File: src/rtl/pwm_mix_pkg.sv
// Shared constants, FSM encoding and sample-format helpers for the PWM mixer/scheduler.
// PWM_MIX_SCHED_VOLUME_EN adds the master-volume scaling state.
package pwm_mix_pkg;

  localparam int unsigned DW        = 16;
  localparam int unsigned ACC_MAX_W = DW + 4;
  localparam logic [DW-1:0] MIDSCALE = 16'h8000;

  typedef enum logic [2:0] {
    S_IDLE,
    S_COLLECT,
    S_MIX,
`ifdef PWM_MIX_SCHED_VOLUME_EN
    S_SCALE,
`endif
    S_LOAD
  } state_e;

  // Clamp a widened signed sum into the signed DW range.
  function automatic logic signed [DW-1:0] sat_to_dw(input logic signed [ACC_MAX_W-1:0] a);
    logic signed [ACC_MAX_W-1:0] hi;
    logic signed [ACC_MAX_W-1:0] lo;
    hi = {{(ACC_MAX_W-DW+1){1'b0}}, {(DW-1){1'b1}}};
    lo = {{(ACC_MAX_W-DW+1){1'b1}}, {(DW-1){1'b0}}};
    if (a > hi)      return {1'b0, {(DW-1){1'b1}}};
    else if (a < lo) return {1'b1, {(DW-1){1'b0}}};
    else             return a[DW-1:0];
  endfunction

  function automatic logic [DW-1:0] to_offset_bin(input logic signed [DW-1:0] s);
    return {~s[DW-1], s[DW-2:0]};
  endfunction

endpackage

File: src/rtl/pwm_mix_sched_sample_tick_gen.sv
// Sample-period counter: one-cycle tick when the count reaches SAMPLE_DIV-1.
// Counting stalls (count held) while enable is low.
module sample_tick_gen #(
  parameter int unsigned SAMPLE_DIV = 2048
) (
  input  logic clk,
  input  logic reset,
  input  logic enable,
  output logic sample_tick
);

  localparam int unsigned CW = $clog2(SAMPLE_DIV);

  logic [CW-1:0] count_q, count_d;
  logic          tick_q, tick_d;

  always_comb begin
    count_d = count_q;
    if (enable) count_d = (count_q == CW'(SAMPLE_DIV-1)) ? '0 : count_q + CW'(1);
    // Registered tick lands in the cycle the count sits at SAMPLE_DIV-1.
    tick_d = enable && (count_q == CW'(SAMPLE_DIV-2));
  end

  always_ff @(posedge clk) begin
    if (reset) begin
      count_q <= '0;
      tick_q  <= 1'b0;
    end else begin
      count_q <= count_d;
      tick_q  <= tick_d;
    end
  end

  assign sample_tick = tick_q;

endmodule

File: src/rtl/pwm_mix_sched.sv
// Per-sample round-robin voice collector, saturating mixer and pwm_reg writer.
// Optional master volume via PWM_MIX_SCHED_VOLUME_EN (adds master_vol port and one cycle).
module pwm_mix_sched
  import pwm_mix_pkg::*;
#(
  parameter int unsigned NUM_VOICES = 4,
  parameter int unsigned SAMPLE_DIV = 2048
) (
  input  logic                     clk,
  input  logic                     reset,
  input  logic                     enable,
  input  logic [NUM_VOICES-1:0]    voice_req,
  input  logic [NUM_VOICES*DW-1:0] voice_data,
  output logic [NUM_VOICES-1:0]    voice_ack,
  input  logic                     clear_underrun,
`ifdef PWM_MIX_SCHED_VOLUME_EN
  input  logic [7:0]               master_vol,
`endif
  output logic [DW-1:0]            pwm_reg,
  output logic                     pwm_load,
  output logic                     sample_tick,
  output logic [NUM_VOICES-1:0]    underrun
);

  localparam int unsigned IW = (NUM_VOICES > 1) ? $clog2(NUM_VOICES) : 1;
  localparam int unsigned AW = DW + $clog2(NUM_VOICES);

  state_e                  state_q, state_d;
  logic [IW-1:0]           idx_q, idx_d;
  logic signed [AW-1:0]    acc_q, acc_d;
  logic [NUM_VOICES-1:0]   und_q, und_d;
  logic [DW-1:0]           pwm_q, pwm_d;
  logic                    load_q;
  logic [NUM_VOICES-1:0]   ack_c;
  logic                    tick_c;
  logic                    last_c;
  logic signed [DW-1:0]    sample_c;
  logic signed [DW-1:0]    sat_c;

  sample_tick_gen #(.SAMPLE_DIV(SAMPLE_DIV)) u_tick (
    .clk         (clk),
    .reset       (reset),
    .enable      (enable),
    .sample_tick (tick_c)
  );

  assign last_c   = (idx_q == IW'(NUM_VOICES-1));
  assign sample_c = voice_data[idx_q*DW +: DW];
  assign sat_c    = sat_to_dw(ACC_MAX_W'(acc_q));

`ifdef PWM_MIX_SCHED_VOLUME_EN
  logic signed [DW-1:0] scale_q, scale_d;
  logic signed [9:0]    gain_c;
  assign gain_c  = $signed({2'b00, master_vol} + 10'd1);
  assign scale_d = DW'(($signed(DW+10'(sat_c)) * $signed(DW+10'(gain_c))) >>> 8);
`endif

  // State register
  always_ff @(posedge clk) begin
    if (reset) state_q <= S_IDLE;
    else       state_q <= state_d;
  end

  // Next-state logic
  always_comb begin
    state_d = state_q;
    case (state_q)
      S_IDLE:    if (tick_c) state_d = S_COLLECT;
      S_COLLECT: if (last_c) state_d = S_MIX;
`ifdef PWM_MIX_SCHED_VOLUME_EN
      S_MIX:     state_d = S_SCALE;
      S_SCALE:   state_d = S_LOAD;
`else
      S_MIX:     state_d = S_LOAD;
`endif
      S_LOAD:    state_d = S_IDLE;
      default:   state_d = S_IDLE;
    endcase
  end

  // Ack strobe; reset drops it in the same cycle so no sample is consumed by an aborted frame.
  always_comb begin
    ack_c = '0;
    if (state_q == S_COLLECT && voice_req[idx_q] && !reset) ack_c[idx_q] = 1'b1;
  end

  // Datapath next values
  always_comb begin
    idx_d = idx_q;
    acc_d = acc_q;
    und_d = und_q;
    pwm_d = pwm_q;
    if (clear_underrun) und_d = '0;
    case (state_q)
      S_IDLE: begin
        if (tick_c) begin
          acc_d = '0;
          idx_d = '0;
        end
      end
      S_COLLECT: begin
        if (voice_req[idx_q]) acc_d = acc_q + AW'(sample_c);
        else                  und_d[idx_q] = 1'b1;
        if (!last_c) idx_d = idx_q + IW'(1);
      end
`ifdef PWM_MIX_SCHED_VOLUME_EN
      S_SCALE: pwm_d = to_offset_bin(scale_q);
`else
      S_MIX:   pwm_d = to_offset_bin(sat_c);
`endif
      default: ;
    endcase
  end

  always_ff @(posedge clk) begin
    if (reset) begin
      idx_q  <= '0;
      acc_q  <= '0;
      und_q  <= '0;
      pwm_q  <= MIDSCALE;
      load_q <= 1'b0;
    end else begin
      idx_q  <= idx_d;
      acc_q  <= acc_d;
      und_q  <= und_d;
      pwm_q  <= pwm_d;
      load_q <= (state_d == S_LOAD);
    end
  end

`ifdef PWM_MIX_SCHED_VOLUME_EN
  always_ff @(posedge clk) begin
    if (reset)                  scale_q <= '0;
    else if (state_q == S_MIX)  scale_q <= scale_d;
  end
`endif

  assign voice_ack   = ack_c;
  assign pwm_reg     = pwm_q;
  assign pwm_load    = load_q;
  assign sample_tick = tick_c;
  assign underrun    = und_q;

endmodule

File: config.mk
export PLATFORM = ihp-sg13g2
export DESIGN_NAME = pwm_mix_sched
export DESIGN_NICKNAME = d
export VERILOG_FILES = /design/src/rtl/pwm_mix_pkg.sv /design/src/rtl/pwm_mix_sched_sample_tick_gen.sv /design/src/rtl/pwm_mix_sched.sv
export SDC_FILE = /design/constraint.sdc
export NUM_CORES = 1
export LEC_CHECK = 0
export BUFFER_PORTS_ARGS = -buffer_cell sg13g2_buf_4
export CAP_MARGIN = 5
export CORE_MARGIN = 30
export CORE_UTILIZATION = 51
export CTS_CLUSTER_DIAMETER = 80
export CTS_CLUSTER_SIZE = 7
export DETAILED_ROUTE_END_ITERATION = 8
export HOLD_SLACK_MARGIN = 0.12
export PLACE_DENSITY = 0.78
export SLEW_MARGIN = 15
export SYNTH_ARGS = -nofsm -noshare
export SYNTH_HDL_FRONTEND = slang
export SYNTH_HIERARCHICAL = 1
export SYNTH_SLANG_ARGS = --single-unit
File: constraint.sdc
create_clock -name clk -period 2.22 [get_ports clk]
set_clock_uncertainty 0.05 [all_clocks]
set_input_delay 0.333 -clock clk [delete_from_list [all_inputs] [get_ports clk]]
set_output_delay 0.333 -clock clk [all_outputs]
set_load 0.005 [all_outputs]
==> out/metrics.cfg <==
[outcome]
status=completed

[finish]
nFillCells=716
area_growth_pct=28.4
multi_input_area_sq_mm=0.00396
finalNetCount=714
largest_reg_flops=18
num_antenna_cells=0
design_area_sq_mm=0.00914
drive_above_1_share_pct=20.0
regArea_sq_mm=0.00270

[floorplanning]
initial_core_util_pct=51.7
die_h_um=178
die_x_um=178
dieArea_sq_mm=0.0317
std_cell_rows=31
tapcell.inserted=0
core_sq_mm=0.0138
pin_count=98

[synth]
synthCells=469
synth_cell_types=34
ys_seq_area_share_pct=37.8
synthFlopType=dfrbpq_1
ys_seq_elements=55
yosys.area.top_type_share_pct=37.8
yosys.area.top_type=dfrbpq_1
syn-mean-instance-area_sq_um=15.2
syn_area_sq_mm=0.00712
yosysWarnings=4
synth.area.top_cells=dfrbpq_1, mux4_1, o21ai_1

[critical_path]
path_common_cell=a221oi_1
start_kind=flop
cp_slowest_cell=dfrbpq_2
worstPathRequired_ns=2.29
cp_num_buf_inv=1
critPathCaptureType=flop
path_class=flop to flop
cp_max_fo=5
arrival_ns=2.28
critPathTopFamily=compound AO/OA/AOI/OAI gates
cp_cell_sequence=mux2_2 > a221oi_1 > nor4_2 > or2_1 > a21o_2 > a221oi_1 > o21ai_1 > a22oi_1 > buf_1 > mux2_1 > xor2_1 > nor2_1
slowest_delay_ns=0.26

[clock_tree]
cts_buffers=9
cts.sinks=55
cts_buffer_depth=2
clock-root-buffer=buf_4
cts_tree=built
htreeDepth=3
clk_latency_ns=0.24
clkTransAtPathRegs_ns=0.05

[place]
dp_hpwl_um=13300
pre_cts_slack_ns=-0.0279
placed_area_sq_mm=0.00885
port_buffers=97
gp_congestion=0.552

[detailed_routing]
routed_via_density=5.74
dr.pass1.iters=4
wl_per_cell_um=24.8
ant_nets=0
wl_metal2_um=8680
wl_metal4_um=645
via_count=3681
totalWireLength_um=15900
maxUsedRoutingLayer=Metal4
drt-initial-drc-count=177
drc=0
metal3_length_um=6570

[sta]
fin_crit_ns=2.21
rsz0062_at_grt=true
hold_slack_ns=0.192
fin_crit_sh_pct=99.6
finalWorstSetupSlack_ns=0.00863
setup_viol_count_final=0
fmax_mhz=452
worst_slew_pin_slew_ns=0.293
slew_headroom_pct=88.3
drv_fanout=0
hold_violations=0
drv_slew=0

[pwr]
peakVddDrop_mv=4.15
p_leak_nw=340
power.density_mw_per_mm2=204

[grt]
antenna_found_initial=0
grt_usage_pct=6.74
grt_pass1_vias=3689
grt_max_degree=9
grt_overflow=0
grt_pass1_wl_um=24400

[hold_path]
hold_class=input pin to flop

[job]
cap_violations=0

[path summary, 6_finish.rpt]
check | start | to | slack [ns] | cells past startpoint
max | idx_q[1] | acc_q[17] | 0.009 | 12
min | reset | underrun[3] | 0.19 | 2
max reg2reg | idx_q[1] | acc_q[17] | 0.009 | 12
min reg2reg | pwm_reg[3] | pwm_reg[3] | 0.25 | 2
[worst reg2reg max path: stages (launching register included)]
cell and delay, ns:
dfrbpq_2 0.26, mux2_2 0.23, a221oi_1 0.24, nor4_2 0.11, or2_1 0.13, a21o_2 0.15
a221oi_1 0.21, o21ai_1 0.13, a22oi_1 0.16, buf_1 0.11, mux2_1 0.16, xor2_1 0.10
nor2_1 0.05
[synth_stat cells, drive strengths merged, types with 4 or more instances]
cell type   n
and2        9
nor4        8
nor3       11
nand2b     19
nand3      13
a22oi      12
xor2       11
dfrbpq     55
a21oi      40
buf        41
a221oi      4
mux4       15
nand4       8
o21ai      46
inv        13
a21o        8
mux2       15
nor2b      14
nor2       55
xnor2      13
or3         4
nand2      40
nand3b      4
or2         8
[metal layers]
metal | up-vias | GRT usage [%]
Metal1 | 1974 | -
Metal2 | 1614 | 17.4
Metal3 | 93 | 10.4
Metal4 | 0 | 0
Metal5 | - | 0
[layout by cell type (no fill, tap or decap), types with 5 or more instances in the layout]
cell type,instances
buf_1,44
buf_4,107
or2_1,8
nand4_1,8
mux2_1,12
inv_1,14
nand3_1,13
a21o_1,7
tiehi,55
mux4_1,15
nor2b_1,14
xnor2_1,13
nand2_1,40
dfrbpq_1,53
nor2_1,53
and2_1,9
nor4_1,6
nand2b_1,19
xor2_1,11
a22oi_1,12
buf_2,5
a21oi_1,39
o21ai_1,46
nor3_1,11
[power breakdown]
part	switching, mW	internal, mW	total (mW)
Combinational	0.0668	0.0964	0.163
Sequential	0.00254	1.34	1.34
Clock	0.214	0.151	0.365
Total	0.283	1.58	1.87
[per-stage QoR]
step	instances	power (mW)	setup TNS [ns]	utilization [%]
4_1_cts	628	1.87	0	65.3
6_report	641	1.87	0	66.3
3_5_place_dp	618	1.52	-0.0542	64.2
5_1_grt	641	1.92	-0.156	66.3
3_3_place_gp	618	1.51	0	64.2
2_1_floorplan	522	1.43	0	-
[what timing repair did]
action / CTS / global route
setup buffers: 0 / 13
endpoints found under the setup margin: 3 / 6
gates resized for setup: 3 / 8
pin swaps: 2 / 11
hold buffers: 0 / 0
[cell families after synthesis]
group,Yosys count,synth area share (%)
XOR/XNOR,24,4.89
other,2,0.204
flip-flops,55,37.8
buffers and inverters,54,6.55
AND/OR/NAND/NOR,194,23.5
multiplexers,30,11.9
AO/OA/AOI/OAI,110,15.1
[area by class of cell]
cell class | count | area share (%)
Multi-Input combinational cell | 358 | 43.3
Sequential cell | 55 | 29.5
Timing Repair Buffer | 150 | 20.6
Tie cell | 55 | 4.37
Clock buffer | 9 | 1.43
Inverter | 13 | 0.774
Clock inverter | 1 | 0.0595
Power figures use the tool's default switching activity.
